<file path="src/rtl/fetch_queue.sv">
// ----------------------------------------------------------------------------
// fetch_queue -- instruction prefetch buffer between I-memory and decode.
//
// A request/response fetcher keeps up to MAX_OUT requests in flight. Returned
// words are tagged with their PC and queued in a DEPTH-entry FIFO that feeds
// the decode register. A redirect empties the FIFO, restarts fetch at the new
// PC and marks every in-flight request so that its response is dropped.
//
// Ports
//   clk, rst               clock (rising edge), async active-low reset
//   im_req_valid/_pc/_ready   fetch request handshake to memory
//   im_resp_valid/_inst       in-order response from memory
//   redirect_valid/_pc        taken jump/branch, flush and refetch
//   d_ready                   decode accepts head entry
//   d_valid/_inst/_pc         head entry (NOP / 0 when empty)
// ----------------------------------------------------------------------------
module fetch_queue_store #(
  parameter int W     = 64,
  parameter int DEPTH = 4,
  localparam int PW   = $clog2(DEPTH)
) (
  input  logic          clk,
  input  logic          we_i,
  input  logic [PW-1:0] waddr_i,
  input  logic [W-1:0]  wdata_i,
  input  logic [PW-1:0] raddr_i,
  output logic [W-1:0]  rdata_o
);
  // Data-only storage: validity is tracked by the pointers/count in the
  // parent, so no reset is needed here.
  logic [DEPTH-1:0][W-1:0] mem_q;

  always_ff @(posedge clk) begin
    if (we_i) mem_q[waddr_i] <= wdata_i;
  end

  assign rdata_o = mem_q[raddr_i];
endmodule

module fetch_queue #(
  parameter int              XLEN     = 32,
  parameter int              DEPTH    = 4,
  parameter int              MAX_OUT  = 2,
  parameter logic [XLEN-1:0] RESET_PC = '0
) (
  input  logic            clk,
  input  logic            rst,
  // memory request
  output logic            im_req_valid,
  output logic [XLEN-1:0] im_req_pc,
  input  logic            im_req_ready,
  // memory response
  input  logic            im_resp_valid,
  input  logic [31:0]     im_resp_inst,
  // redirect
  input  logic            redirect_valid,
  input  logic [XLEN-1:0] redirect_pc,
  // decode side
  input  logic            d_ready,
  output logic            d_valid,
  output logic [31:0]     d_inst,
  output logic [XLEN-1:0] d_pc
);
  localparam int CW = $clog2(DEPTH + 1);
  localparam int OW = $clog2(MAX_OUT + 1);
  localparam int PW = $clog2(DEPTH);
  localparam int SW = ((CW > OW) ? CW : OW) + 1;
  localparam logic [31:0] NOP = 32'h0000_0013;

  typedef struct packed {
    logic [31:0]     inst;
    logic [XLEN-1:0] pc;
  } entry_t;

  logic [XLEN-1:0] fetch_pc_q, fetch_pc_d;
  logic [XLEN-1:0] exp_pc_q,   exp_pc_d;
  logic [CW-1:0]   count_q,    count_d;
  logic [OW-1:0]   out_q,      out_d;
  logic [OW-1:0]   drop_q,     drop_d;
  logic [PW-1:0]   rd_ptr_q,   rd_ptr_d;
  logic [PW-1:0]   wr_ptr_q,   wr_ptr_d;

  logic            resp_ok, accept, push, pop;
  logic [SW-1:0]   credit;
  entry_t          wr_entry, rd_entry;

  // Slots already promised: queued entries plus in-flight responses that will
  // be kept. Issuing only while this is below DEPTH guarantees every kept
  // response finds a free FIFO slot, so no backpressure on responses exists.
  assign credit = SW'(count_q) + SW'(out_q) - SW'(drop_q);

  // rst gates the request so it is low for the whole reset assertion, not just
  // after the registers have cleared.
  assign im_req_valid = rst && !redirect_valid
                        && (out_q < OW'(MAX_OUT))
                        && (credit < SW'(DEPTH));
  assign im_req_pc    = fetch_pc_q;

  assign d_valid = (count_q != '0);
  assign d_inst  = d_valid ? rd_entry.inst : NOP;
  assign d_pc    = d_valid ? rd_entry.pc   : '0;

  assign wr_entry = '{inst: im_resp_inst, pc: exp_pc_q};

  always_comb begin
    // A response with nothing outstanding is a protocol violation; it must
    // not touch any counter.
    resp_ok  = im_resp_valid && (out_q != '0);
    accept   = im_req_valid && im_req_ready;
    push     = resp_ok && (drop_q == '0) && !redirect_valid;
    pop      = d_valid && d_ready && !redirect_valid;

    fetch_pc_d = fetch_pc_q;
    exp_pc_d   = exp_pc_q;
    count_d    = count_q;
    drop_d     = drop_q;
    rd_ptr_d   = rd_ptr_q;
    wr_ptr_d   = wr_ptr_q;
    out_d      = out_q + OW'(accept) - OW'(resp_ok);

    if (redirect_valid) begin
      // Everything still in flight after this cycle is stale, including the
      // request whose response arrives in this very cycle.
      fetch_pc_d = redirect_pc;
      exp_pc_d   = redirect_pc;
      count_d    = '0;
      rd_ptr_d   = wr_ptr_q;
      drop_d     = out_q - OW'(resp_ok);
    end else begin
      if (accept) fetch_pc_d = fetch_pc_q + XLEN'(4);
      if (resp_ok && (drop_q != '0)) drop_d = drop_q - OW'(1);
      if (push) begin
        exp_pc_d = exp_pc_q + XLEN'(4);
        wr_ptr_d = wr_ptr_q + PW'(1);
      end
      if (pop) rd_ptr_d = rd_ptr_q + PW'(1);
      count_d = count_q + CW'(push) - CW'(pop);
    end
  end

  always_ff @(posedge clk or negedge rst) begin
    if (!rst) begin
      fetch_pc_q <= RESET_PC;
      exp_pc_q   <= RESET_PC;
      count_q    <= '0;
      out_q      <= '0;
      drop_q     <= '0;
      rd_ptr_q   <= '0;
      wr_ptr_q   <= '0;
    end else begin
      fetch_pc_q <= fetch_pc_d;
      exp_pc_q   <= exp_pc_d;
      count_q    <= count_d;
      out_q      <= out_d;
      drop_q     <= drop_d;
      rd_ptr_q   <= rd_ptr_d;
      wr_ptr_q   <= wr_ptr_d;
    end
  end

  fetch_queue_store #(
    .W     ($bits(entry_t)),
    .DEPTH (DEPTH)
  ) u_store (
    .clk     (clk),
    .we_i    (push),
    .waddr_i (wr_ptr_q),
    .wdata_i (wr_entry),
    .raddr_i (rd_ptr_q),
    .rdata_o (rd_entry)
  );

  // The credit rule makes a kept response into a full queue impossible.
  a_no_overflow: assert property (@(posedge clk) disable iff (!rst)
                                  push |-> (count_q < CW'(DEPTH)));
endmodule
</file>
<file path="config.mk">
export PLATFORM = ihp-sg13g2
export DESIGN_NAME = fetch_queue
export DESIGN_NICKNAME = d
export VERILOG_FILES = /design/src/rtl/fetch_queue.sv
export SDC_FILE = /design/constraint.sdc
export NUM_CORES = 1
export LEC_CHECK = 0
export ABC_CLOCK_PERIOD_IN_PS = 1300
export BUFFER_PORTS_ARGS = -buffer_cell sg13g2_buf_2
export CAP_MARGIN = 0
export CORE_MARGIN = 20
export CORE_UTILIZATION = 26
export CTS_CLUSTER_DIAMETER = 80
export DETAILED_ROUTE_END_ITERATION = 16
export GPL_TIMING_DRIVEN = 0
export PLACE_DENSITY = 0.44
export RECOVER_POWER = 50
export SLEW_MARGIN = 20
export SYNTH_ARGS = -nofsm -noshare
export SYNTH_HDL_FRONTEND = slang
export SYNTH_SLANG_ARGS = --single-unit
</file>
<file path="constraint.sdc">
create_clock -name clk -period 1.3 [get_ports clk]
set_input_delay 0.195 -clock clk [delete_from_list [all_inputs] [get_ports clk]]
set_output_delay 0.195 -clock clk [all_outputs]
set_load 0.1 [all_outputs]
</file>
==> Word-level counts from Yosys, hierarchy flattened <==
Cells that the tools add are included.
{ "totals": {"input_bits": 70, "ff_bits": 331} }
{ "classes": {"add_sub_neg": 12, "bitwise": 1, "n_reduce_logical": 21, "order_cmp": 5, "mux": 16} }
{ "op_table": {"columns": ["op", "count"], "rows": [
  ["$bwmux 256", 1],
  ["$mux 32", 6],
  ["$bmux 64 s2", 1],
  ["$demux 64 s2", 1],
  ["$mux 64", 2],
  ["$add 32x3->32 const B", 2],
  ["$reduce_bool 2->1", 6],
  ["$logic_and 1x1->1", 11],
  ["$mux 2", 4],
  ["$lt 2x3->1 const B", 2],
  ["$add 2x1->2 const B", 2],
  ["$add 3x2->4", 1],
  ["$lt 4x3->1 const B", 1],
  ["$sub 2x1->2", 2],
  ["$sub 4x2->4", 1],
  ["$add 3x1->3", 1],
  ["$mux 3", 1],
  ["$reduce_bool 3->1", 1],
  ["$sub 3x1->3", 1],
  ["$add 2x1->2", 1],
  ["$ge 2x1->1 const B", 1],
  ["$logic_not 2->1", 1],
  ["$lt 2x2->1 const B", 1],
  ["$reduce_and 2->1", 1],
  ["other kinds (3)", 3]
]} }

==> Depth between registers and ports, before layout <==
Gate-level depths: netlist (run 1).
{ "depth": {"ltp_word": 7, "mapped_depth": 10, "mapped_depth_nobuf": 7} }

==> Modules after synthesis <==
A second synthesis (run 1) with hierarchy kept.
{ "unflattened": {"hier_cells": 1223, "area_unflattened_um2": 29592.3} }
{ "modules_own_cells": {"columns": ["mod", "instances", "area_each_um2", "cells_per_inst"], "rows": [
  ["fetch_queue_store", 1, 20989.0, 625],
  ["fetch_queue", 1, 8603.4, 598]
]} }

==> Worst setup path before layout (run 1) <==
OpenSTA, ideal clock, no wires.
{ "synth_timing": {"kind": "register to output", "startpoint": "register count_q[1]", "endpoint": "output port im_req_valid", "setup_slack_ps": -704, "path_stages_with_launch": 9, "path_buffers": 3, "arrival_time_ps": 1809, "t_required_ps": 1105, "cell_sequence": "dfrbpq_1 -> buf_4 -> xnor2_1 -> a221oi_1 -> nand2b_1 -> a21oi_1 -> buf_4 -> buf_2 -> nor3_1"} }
{ "synth_via": {"elab_chain_len": 4} }
{ "synth_rtl": {"columns": ["element", "line", "rtl"], "rows": [
  ["start, declared", "77", "logic [CW-1:0] count_q, count_d;"],
  ["start signal, assigned", "153", "count_q <= count_d;"],
  ["$add 3x2->4", "90", "assign credit = SW'(count_q) + SW'(out_q) - SW'(drop_q);"],
  ["$sub 4x2->4", "90", null],
  ["$lt 4x3->1", "96", "&& (credit < SW'(DEPTH));"],
  ["$logic_and 1x1->1", "96", null],
  ["end, declared", "49", "output logic im_req_valid,"]
]} }
Every way passes these cells.

==> Final worst setup path (run 1) <==
{ "layout_timing": {"startpoint": "input port rst", "endpoint": "register fetch_pc_q[24], in the netlist im_req_pc[24]"} }
{ "layout_via": {"elab_chain_len": 5} }
{ "layout_rtl": {"columns": ["element", "line", "rtl"], "rows": [
  ["start, declared", "47", "input logic rst,"],
  ["$logic_and 1x1->1", "94", "assign im_req_valid = rst && !redirect_valid"],
  ["$logic_and 1x1->1", "95", "&& (out_q < OW'(MAX_OUT))"],
  ["$logic_and 1x1->1", "96", null],
  ["$logic_and 1x1->1", "109", "accept = im_req_valid && im_req_ready;"],
  ["$reduce_bool 2->1 (no source line)", null, null],
  ["end signal, assigned", "151", "fetch_pc_q <= fetch_pc_d;"],
  ["end, declared", "75", "logic [XLEN-1:0] fetch_pc_q, fetch_pc_d;"]
]} }
Every way passes these cells.
A chain may end at the register's enable or synchronous reset.

==> results of run 1 <==
-- sequential cells by signal (all words and copies together), names as in the netlist --
name	cells
rd_ptr_q	2
wr_ptr_q	2
exp_pc_q	31
out_q	2
count_q	3
drop_q	2
u_store.mem_q	256
im_req_pc	31
-- per-layer routing --
metal	part of all wire	vias to the layer above
Metal2	0.53	5159
Metal4	0.010	0
Metal1	-	6018
Metal5	0	-
Metal3	0.46	116
-- stage by stage --
step           instances  setup WS, ns  total power [mW]
4_1_cts             1896        -0.493              34.7
3_5_place_dp        1759         -1.33              23.6
5_1_grt             1994        -0.543              36.0
2_1_floorplan       1504        -0.287              22.1
3_3_place_gp        1669         -1.25              23.4
6_report            1994        -0.456              34.9
-- power by group through the flow --
| stage | clock [mW] | combinational, mW | sequential (mW) |
|---|---|---|---|
| after floorplan | 0 | 4.85 | 17.3 |
| after global placement | 0 | 6.17 | 17.2 |
| after detailed placement | 0 | 6.40 | 17.2 |
| after CTS | 10.2 | 7.41 | 17.1 |
| after global routing | 10.6 | 8.13 | 17.3 |
| final | 10.1 | 7.70 | 17.1 |
-- layout by cell type (no fill, tap or decap), drive strengths merged, types with 11 or more instances in the layout --
master	netlist	layout
buf	122	603
dfrbpq	329	329
mux2	269	269
tiehi	1	256
nor2b	66	66
mux4	64	64
o21ai	63	63
nand2	61	61
inv	28	37
nor2	33	33
nand3	29	29
a21oi	27	27
xor2	24	24
xnor2	20	20
nor4	16	16
nor3	15	15
a22oi	14	14
nand4	13	13
and2	11	11
-- final cells by class --
type,instances,area share
buffer,108,0.0547
clock buffer,61,0.0608
clock inverter,9,0.00139
inverter,28,0.00408
multi-input combinational,769,0.274
sequential,329,0.363
tie,256,0.0418
timing repair buffer,434,0.200
-- what timing repair did --
| action | in CTS | in global routing |
|---|---|---|
| setup endpoints to repair | 390 | 389 |
| resized for setup | 499 | 235 |
| pin swaps | 17 | 61 |
| hold endpoints to repair | 0 | 0 |
| setup buffers | 71 | 113 |
-- logic make-up (layout without fill, tap and decap cells) --
logic type,count (synthesis),in the layout,synth area share
AO/OA/AOI/OAI,113,113,0.0384
XOR/XNOR,44,44,0.0219
buffers and inverters,150,640,0.0479
flip-flops,329,329,0.552
multiplexers,333,333,0.251
other,1,256,0.000249
AND/OR/NAND/NOR,279,279,0.0884
-- worst max-delay path by stage --
stage | endpoint | start
after floorplan | im_req_pc[25] | im_req_pc[2]
after CTS | im_req_valid | count_q[1]
after global routing | im_req_pc[24] | rst
after global placement | im_req_pc[23] | rst
after detailed placement | u_store.mem_q[114] | redirect_valid
final | im_req_pc[24] | rst
-- worst max-delay path: stages --
cell	delay (ns)
buf_1	0.14
buf_1	0.19
buf_1	0.28
inv_1	0.09
nor3_2	0.13
nand4_1	0.14
buf_4	0.11
buf_1	0.08
nor3_2	0.13
buf_8	0.13
buf_16	0.08
buf_16	0.07
a21oi_2	0.05
o21ai_1	0.09
==> impl_results.md, run 1 <==
* Initial DRC Count at roughly 450
* Die X at 375 µm
* Slew Limit Fails at 0
* Metal4 usage at 0
* Final Skew at 0.00927 ns
* GRT Metal2 Usage at 0.152
* Fin util at 0.404
* GRT busiest layer: Metal2
* Gr usage total at 0.0654
* Worst-margin pin slew at 0.354 ns
* Initial antenna violation count at 0
* Clock Path Buffers at 3
* Post-Syn Area per Cell at 23.4 µm²
* CP Class: primary input to register
* Clk slew on worst S/H paths at 0.02 ns
* Clock Latency Late Sink at 0.29 ns
* DR WL/cell at 36.7 µm
* Number of vias per cell at 5.66
* Initial Util at 0.265
* Worst R2R Start: out_q[0]
* DP HPWL at 54,200 µm
* Hold EP: exp_pc_q[8]
* Distinct cell type count after synthesis at 39
* Clock sinks at 329
* Post-synth top cells: dfrbpq_1, mux2_1, nor2b_1
* Most common cell in the netlist: dfrbpq_1
* Switching share of total power at 0.192
* Hold Buf Count CTS at 0
* Root Driver: buf_16
* Mapped cell area at 0.0292 mm²
* Worst hold path type: primary input to register
* Port bufs at between 150 and 200
* Max-cap viol count at 0
* Final nets at ~2,100
* Placed Instance Area at roughly 0.034 mm²
* Sw power at between 6 and 7 mW
* Area contributors post-synth: dfrbpq_1, mux2_1, mux4_1
* Global-route wire length before repair at a little over 100,000 µm
* Metal3 Usage GRT at 0.113
* Worst Slack Setup Final at -0.456 ns
* DR DRC count at 0
* Antenna Cells at 0
* Clock power share at 0.289
* FF-to-FF setup slack at -0.39 ns
* Register area at 0.0161 mm²
* CP Max Fanout at 8
* Flop and latch count out of synthesis at 329
* Synth area leader: dfrbpq_1
* Setup TNS at -83.98 ns
* Wire length on Metal2 at 38,400 µm
* H-tree depth at 3
* Routed Antenna Nets at 0
* Comb power frac at 0.221
* Worst hold stages at 3
* Leak at 4570 nW
* Final global-route overflow total at 0
* Worst path arrival time at 1.91 ns
* Area share of the largest cell type after synthesis at 0.552
* Gp weighted congestion at about 0.53
* Failing checks: negative setup slack
* Metal4 wire len at 759 µm
* Part of the cycle the worst path needs at 1.35
* Routed via count at 11,293
* Worst hold slack at 0.104 ns
* Largest net degree at the start of global routing at 9
* Fill cells at 6,377
* DIE HEIGHT at 375 µm
* Warnings from Yosys at 1
* Finished Cell Area at 0.0444 mm²
* Worst relative slew slack at 0.859
* Row count at 87
* DRT Pass-1 Iters at 4
* Power density cells at 785 mW/mm²
* CP startpoint kind: primary input
* Final Hold Fails at 0
* CTS tree: built
* Pins over their fanout limit at 0
* R2R cell count at 15
* # IOs at 168
* Worst endpoint required time at 1.45 ns
* Register area share after synthesis at 0.552
* Die area at 0.141 mm²
* Int Power at 28.2 mW
* Worst hold start: redirect_pc[8]
* Num CTS Buffers at 54
* Vias in the first global route at around 12,000
* Max Freq at 0.569 GHz
* Ys flop type: dfrbpq_1
* Core ar. at 0.110 mm²
* Multi-input logic area at 0.0122 mm²
* Tap Count at 0
* Ratio of cells with drive above 1 in the final layout at 0.318
* RSZ-0062 raised after global routing: true
* Gate Count Post-Synth at 1,249
* WL Metal3 at between 30,000 and 40,000 µm
* Area Overhead vs Synth at 52.3%
* Critical Path Sink Type: register
* DRT Wirelength at 73,100 µm
* Flop pwr share at 0.491
* Crit path time final at 1.76 ns
* Max VDD drop at 0.0159 V
* Worst R2R End: im_req_pc[24]
* Final Setup Violations at 375
* Status: finished, violations left
(Power assumes the default switching activity.)
==> run 2, diff against run 1 <==
CORE_MARGIN = 24   (was 20)
==> impl_results.md, run 2 (synthesis results as in run 1) <==
* Status: finished, violations left
* Failing checks: negative setup slack
* Area Overhead vs Synth at 48.0%
* Wire length on Metal2 at 38,000 µm (-1.2%)
* CP Class: register to primary output
* Worst R2R End: im_req_pc[9]
* Root Driver: buf_16
* Gp weighted congestion at 0.523 (-1.7%)
* Final Setup Violations at 376 (+0.27%)
* Placed Instance Area at 0.0338 mm² (about the same)
* Tap Count at 0 (unchanged)
* Ratio of cells with drive above 1 in the final layout at 0.304 (-0.0147)
* Die X at 383 µm (+2.1%)
* Worst setup path end: im_req_valid
* Biggest register: u_store.mem_q
* Total Power at 34.2 mW (-2.1%)
* Final Skew at 0.00721 ns (-0.00206 ns)
* Metal4 wire len at 467 µm (-38%)
* Worst relative slew slack at 0.860 (+0.00146)
* Max-cap viol count at 0 (unchanged)
* Max Freq at 0.589 GHz (+3.4%)
* Gr usage total at 0.0622 (-0.00326)
* DRT Wirelength at 72,700 µm (-0.56%)
* Row count at 87 (unchanged)
* Part of the cycle the worst path needs at 1.31 (-0.0448)
* Worst endpoint required time at 1.11 ns (-0.34 ns)
* Comb power frac at 0.209 (-0.012)
* Initial antenna violation count at 0 (unchanged)
* # IOs at 168 (unchanged)
* Clk slew on worst S/H paths at 0.03 ns (about the same)
* RSZ-0062 raised after global routing: true
* Final Hold Fails at 0 (unchanged)
* Num CTS Buffers at 53 (-1.9%)
* Clock Latency Late Sink at 0.28 ns (about the same)
* Initial DRC Count at 395 (-13%)
* Global-route wire length before repair at 102,000 µm (-0.54%)
* CP startpoint kind: register
* Clock Path Buffers at 3 (unchanged)
* Largest register FFs at 256 (unchanged)
* R2R cell count at 15 (unchanged)
* Die area at 0.147 mm² (+4.3%)
* FF-to-FF setup slack at -0.35 ns (+0.04 ns)
* CP Launch Point: out_q[0]
* Most frequent cells in the layout: dfrbpq_1, mux2_1, tiehi, buf_16
* Pins over their fanout limit at 0 (unchanged)
* DR DRC count at 0 (unchanged)
* Port bufs at 165 (unchanged)
* Fill cells at 6,506 (+2.0%)
* Max VDD drop at 0.0329 V (+110%)
* H-tree depth at 3 (unchanged)
* Vias in the first global route at 12,241 (+0.42%)
* Number of vias per cell at 5.72 (+0.98%)
* Clock power share at 0.290 (about the same)
* Final global-route overflow total at 0 (unchanged)
* Worst Slack Setup Final at -0.398 ns (+0.0583 ns)
* Slew Limit Fails at 0 (unchanged)
* Leak at 4600 nW (+0.54%)
* Worst hold path type: primary input to register
* Core ar. at 0.110 mm² (unchanged)
* Finished Cell Area at 0.0432 mm² (-2.8%)
* Power density cells at 791 mW/mm² (+0.76%)
* Routed Antenna Nets at 0 (unchanged)
* CP Max Fanout at 6 (-2)
* WL Metal3 at 34,300 µm (+1.0%)
* DP HPWL at 54,700 µm (+0.83%)
* Worst-margin pin slew at 0.351 ns (-0.00366 ns)
* CTS tree: built
* Final nets at 2,028 (-1.1%)
* Clock sinks at 329 (unchanged)
* Critical Path Sink Type: primary output
* Flop pwr share at 0.501 (+0.010)
* Initial Util at 0.265 (unchanged)
* Switching share of total power at 0.191 (about the same)
* DRT Pass-1 Iters at 4 (unchanged)
* Routed via count at 11,278 (-0.13%)
* Worst path arrival time at 1.50 ns (-0.41 ns)
* DIE HEIGHT at 383 µm (+2.1%)
* Int Power at 27.6 mW (-2.0%)
* DR WL/cell at 36.9 µm (+0.55%)
* Sw power at 6.54 mW (-2.1%)
* Crit path time final at 1.70 ns (-0.0583 ns)
* Most common cell after layout, fill and taps aside: dfrbpq_1
* Largest net degree at the start of global routing at 9 (unchanged)
* Worst R2R Start: out_q[0]
* Antenna Cells at 0 (unchanged)
[run 2: worst max-delay path, cell delays in order (launching register included)]
cell and delay [ns]:
dfrbpq_2 0.20, buf_8 0.08, buf_16 0.07, o21ai_1 0.06
a221oi_1 0.14, nand2b_2 0.13, a21oi_2 0.09, buf_8 0.10
buf_8 0.07, nor3_2 0.13, buf_8 0.15
[run 2: power groups by stage]
stage	clock network, mW	logic [mW]	registers (mW)
finish	9.92	7.13	17.1
global route	10.4	7.56	17.3
CTS	10.1	6.91	17.1
detailed placement	0	6.41	17.2
global placement	0	6.19	17.2
floorplan	0	4.85	17.3
[run 2: area by class of cell]
class                      instances  area, µm²  area share
clock buffer                      59       2650      0.0615
inverter                          28        174     0.00403
timing repair buffer             407       7510       0.174
sequential                       329      16200       0.374
buffer                           114       2630      0.0610
clock inverter                    10       63.5     0.00147
tie                              256       1860      0.0430
multi-input combinational        769      12100       0.281
[run 2: repair_timing]
| action | 4_1_cts | 5_1_grt |
|---|---|---|
| endpoints found under the setup margin | 389 | 386 |
| setup buffers | 31 | 124 |
| hold buffers | 0 | 0 |
| resized for setup | 374 | 275 |
| endpoints found under the hold margin | 0 | 0 |
| pin swaps | 9 | 57 |
[run 2: worst min-delay path by stage]
stage	from	to	slack, ns	cells after the start
5_1_grt	redirect_pc[23]	exp_pc_q[23]	0.04	3
2_1_floorplan	u_store.mem_q[143]	u_store.mem_q[143]	0.26	2
3_5_place_dp	u_store.mem_q[220]	u_store.mem_q[220]	0.28	2
3_3_place_gp	u_store.mem_q[145]	u_store.mem_q[145]	0.27	2
4_1_cts	redirect_pc[23]	exp_pc_q[23]	0.04	3
6_report	redirect_pc[23]	exp_pc_q[23]	0.09	3
[run 2: stage by stage]
| step | hold WS (ns) | utilization | std cells | TNS (ns) | setup WS, ns |
|---|---|---|---|---|---|
| after floorplan | 0.262 | - | 1504 | -4.71 | -0.287 |
| after global routing | 0.0386 | 0.393 | 1972 | -110.00 | -0.526 |
| final | 0.0879 | 0.393 | 1972 | -76.68 | -0.398 |
| after detailed placement | 0.281 | 0.307 | 1758 | -326.23 | -1.29 |
| after global placement | 0.272 | 0.301 | 1669 | -167.22 | -1.26 |
| after CTS | 0.0444 | 0.357 | 1854 | -101.56 | -0.496 |
[run 2: metal layers]
metal / vias up / global-route usage / part of all wire
Metal2: 5175 / 0.143 / 0.52
Metal3: 110 / 0.109 / 0.47
Metal4: 3 / 0.000142 / 0.0064
Metal5: - / 0 / 0.00017
Metal1: 5990 / - / -
==> run 3, diff against run 2 <==
CORE_MARGIN = 22   (was 24)
==> impl_results.md, run 3 (synthesis results as in run 1) <==
* Clock Path Buffers at 3 (unchanged)
* Status: finished, violations left
* Antenna Cells at 0 (unchanged)
* Final Hold Fails at 0 (unchanged)
* Gr usage total at 0.0635 (+0.00134)
* Clk slew on worst S/H paths at 0.02 ns (about the same)
* DRT Pass-1 Iters at 4 (unchanged)
* Initial antenna violation count at 0 (unchanged)
* Multi-input logic area at 0.0121 mm² (-0.24%)
* Final Setup Violations at 377 (+0.27%)
* Largest net degree at the start of global routing at 9 (unchanged)
* DP HPWL at 54,400 µm (-0.50%)
* Final std cells w/o fill at 1,954 (-0.91%)
* Worst hold start: redirect_pc[23]
* Leak at 4700 nW (+2.2%)
* Worst hold path type: primary input to register
* Worst hold stages at 3 (unchanged)
* Largest register FFs at 256 (unchanged)
* # IOs at 168 (unchanged)
* Worst R2R Start: out_q[0]
* CTS tree: built
* Global-route wire length before repair at 101,000 µm (-0.90%)
* Number of vias per cell at 5.70 (-0.32%)
* Finished Cell Area at 0.0428 mm² (-0.98%)
* Root Driver: buf_16
* Num CTS Buffers at 52 (-1.9%)
* DIE HEIGHT at 379 µm (-1.0%)
* Placed Instance Area at 0.0338 mm² (about the same)
* Critical Path Sink Type: register
* Part of the cycle the worst path needs at 1.28 (-0.0237)
* Max-cap viol count at 0 (unchanged)
* Final nets at 2,013 (-0.74%)
* Die X at 379 µm (-1.0%)
* CP Max Fanout at 8 (+2)
* CP startpoint kind: primary input
* Initial DRC Count at 336 (-15%)
* Failing checks: negative setup slack
* Worst relative slew slack at 0.820 (-0.0404)
* Clock Latency Late Sink at 0.28 ns (about the same)
* Worst path arrival time at 1.81 ns (+0.31 ns)
* Fill cells at 6,668 (+2.5%)
* DR WL/cell at 36.7 µm (-0.54%)
* Initial Util at 0.262 (-0.00301)
* Most common cell after layout, fill and taps aside: dfrbpq_1
* Fin util at 0.384 (-0.00828)
* Final Skew at 0.00768 ns (+0.000467 ns)
* FF-to-FF setup slack at -0.34 ns (about the same)
* Routed via count at 11,139 (-1.2%)
* Max Freq at 0.600 GHz (+1.8%)
* Worst R2R End: im_req_pc[28]
* DR DRC count at 0 (unchanged)
* R2R cell count at 13 (-2)
* Final global-route overflow total at 0 (unchanged)
* Slew Limit Fails at 0 (unchanged)
* Biggest register: u_store.mem_q
* Vias in the first global route at 12,162 (-0.65%)
* Port bufs at 165 (unchanged)
* Die area at 0.144 mm² (-2.1%)
* Tap Count at 0 (unchanged)
* Crit path time final at 1.67 ns (-0.0308 ns)
* CP Class: primary input to register
* Hold EP: exp_pc_q[23]
* Row count at 88 (+1.1%)
* Routed Antenna Nets at 0 (unchanged)
* RSZ-0062 raised after global routing: true
* Core ar. at 0.111 mm² (+1.1%)
* Worst-margin pin slew at 0.452 ns (+0.101 ns)
* Worst Slack Setup Final at -0.367 ns (+0.0308 ns)
* Most frequent cells in the layout: dfrbpq_1, mux2_1, tiehi, buf_16, buf_8
* Area Overhead vs Synth at 46.6%
* Placed insts at 1,759 (+0.057%)
* H-tree depth at 3 (unchanged)
* Worst endpoint required time at 1.44 ns (+0.33 ns)
* Clock sinks at 329 (unchanged)
* Gp weighted congestion at 0.515 (-1.4%)
* Max VDD drop at 0.0111 V (-66%)
* Power density cells at 794 mW/mm² (+0.42%)
* Pins over their fanout limit at 0 (unchanged)
* Register area at 0.0161 mm² (about the same)
* DRT Wirelength at 71,700 µm (-1.5%)
* Ratio of cells with drive above 1 in the final layout at 0.294 (-0.00948)
==> run 3: what timing repair did <==
| item | 4_1_cts | 5_1_grt |
|---|---|---|
| pin swaps | 14 | 50 |
| endpoints found under the setup margin | 405 | 398 |
| gates cloned | 0 | 0 |
| setup buffers | 30 | 113 |
| hold buffers | 0 | 0 |
| resized for setup | 385 | 233 |
==> run 3: worst max path at each step <==
stage | startpoint | endpoint | slack, ns | depth (start not counted)
after floorplan | im_req_pc[2] | im_req_pc[25] | -0.29 | 8
after global routing | out_q[1] | im_req_valid | -0.47 | 9
after CTS | count_q[1] | im_req_valid | -0.51 | 11
after global placement | rst | im_req_pc[11] | -1.27 | 9
after detailed placement | redirect_valid | u_store.mem_q[112] | -1.28 | 12
final | rst | im_req_pc[6] | -0.37 | 14
==> run 3: worst max-delay path, cell delays in order <==
cell and delay (ns):
buf_1 0.06, buf_2 0.15, buf_1 0.17, buf_2 0.19, inv_1 0.07, nor3_2 0.13
nand4_1 0.14, buf_4 0.12, nor3_2 0.10, buf_2 0.12, buf_8 0.08, buf_4 0.13
a22oi_1 0.07, o21ai_1 0.07
==> run 3: stage by stage <==
stage / setup TNS [ns] / hold slack (ns) / worst slack, ns / total power, mW
2_1_floorplan: -4.71 / 0.262 / -0.287 / 22.1
3_3_place_gp: -169.57 / 0.273 / -1.27 / 23.4
3_5_place_dp: -333.37 / 0.278 / -1.28 / 23.6
4_1_cts: -94.32 / 0.0445 / -0.510 / 33.9
5_1_grt: -109.01 / 0.0562 / -0.470 / 35.1
6_report: -75.15 / 0.0969 / -0.367 / 34.0
==> run 3: layout make-up <==
type,instances,area share
repair buffers,393,0.168
clock inverters,7,0.00110
multi-input cells,769,0.283
tie cells,256,0.0434
plain buffers,114,0.0614
clock buffers,58,0.0610
flip-flops and latches,329,0.378
inverters,28,0.00407
==> run 3: routing by layer <==
layer / wire length [µm] / vias to the layer above / GRT usage
Metal5: 0 / - / 0
Metal1: - / 5941 / -
Metal3: 33500 / 88 / 0.110
Metal2: 37500 / 5110 / 0.148
Metal4: 645 / 0 / 0.000353
==> run 3: report_power, final <==
group,internal [mW],switching [mW]
sequential,16.4,0.671
combinational,4.61,2.49
clock,6.45,3.30
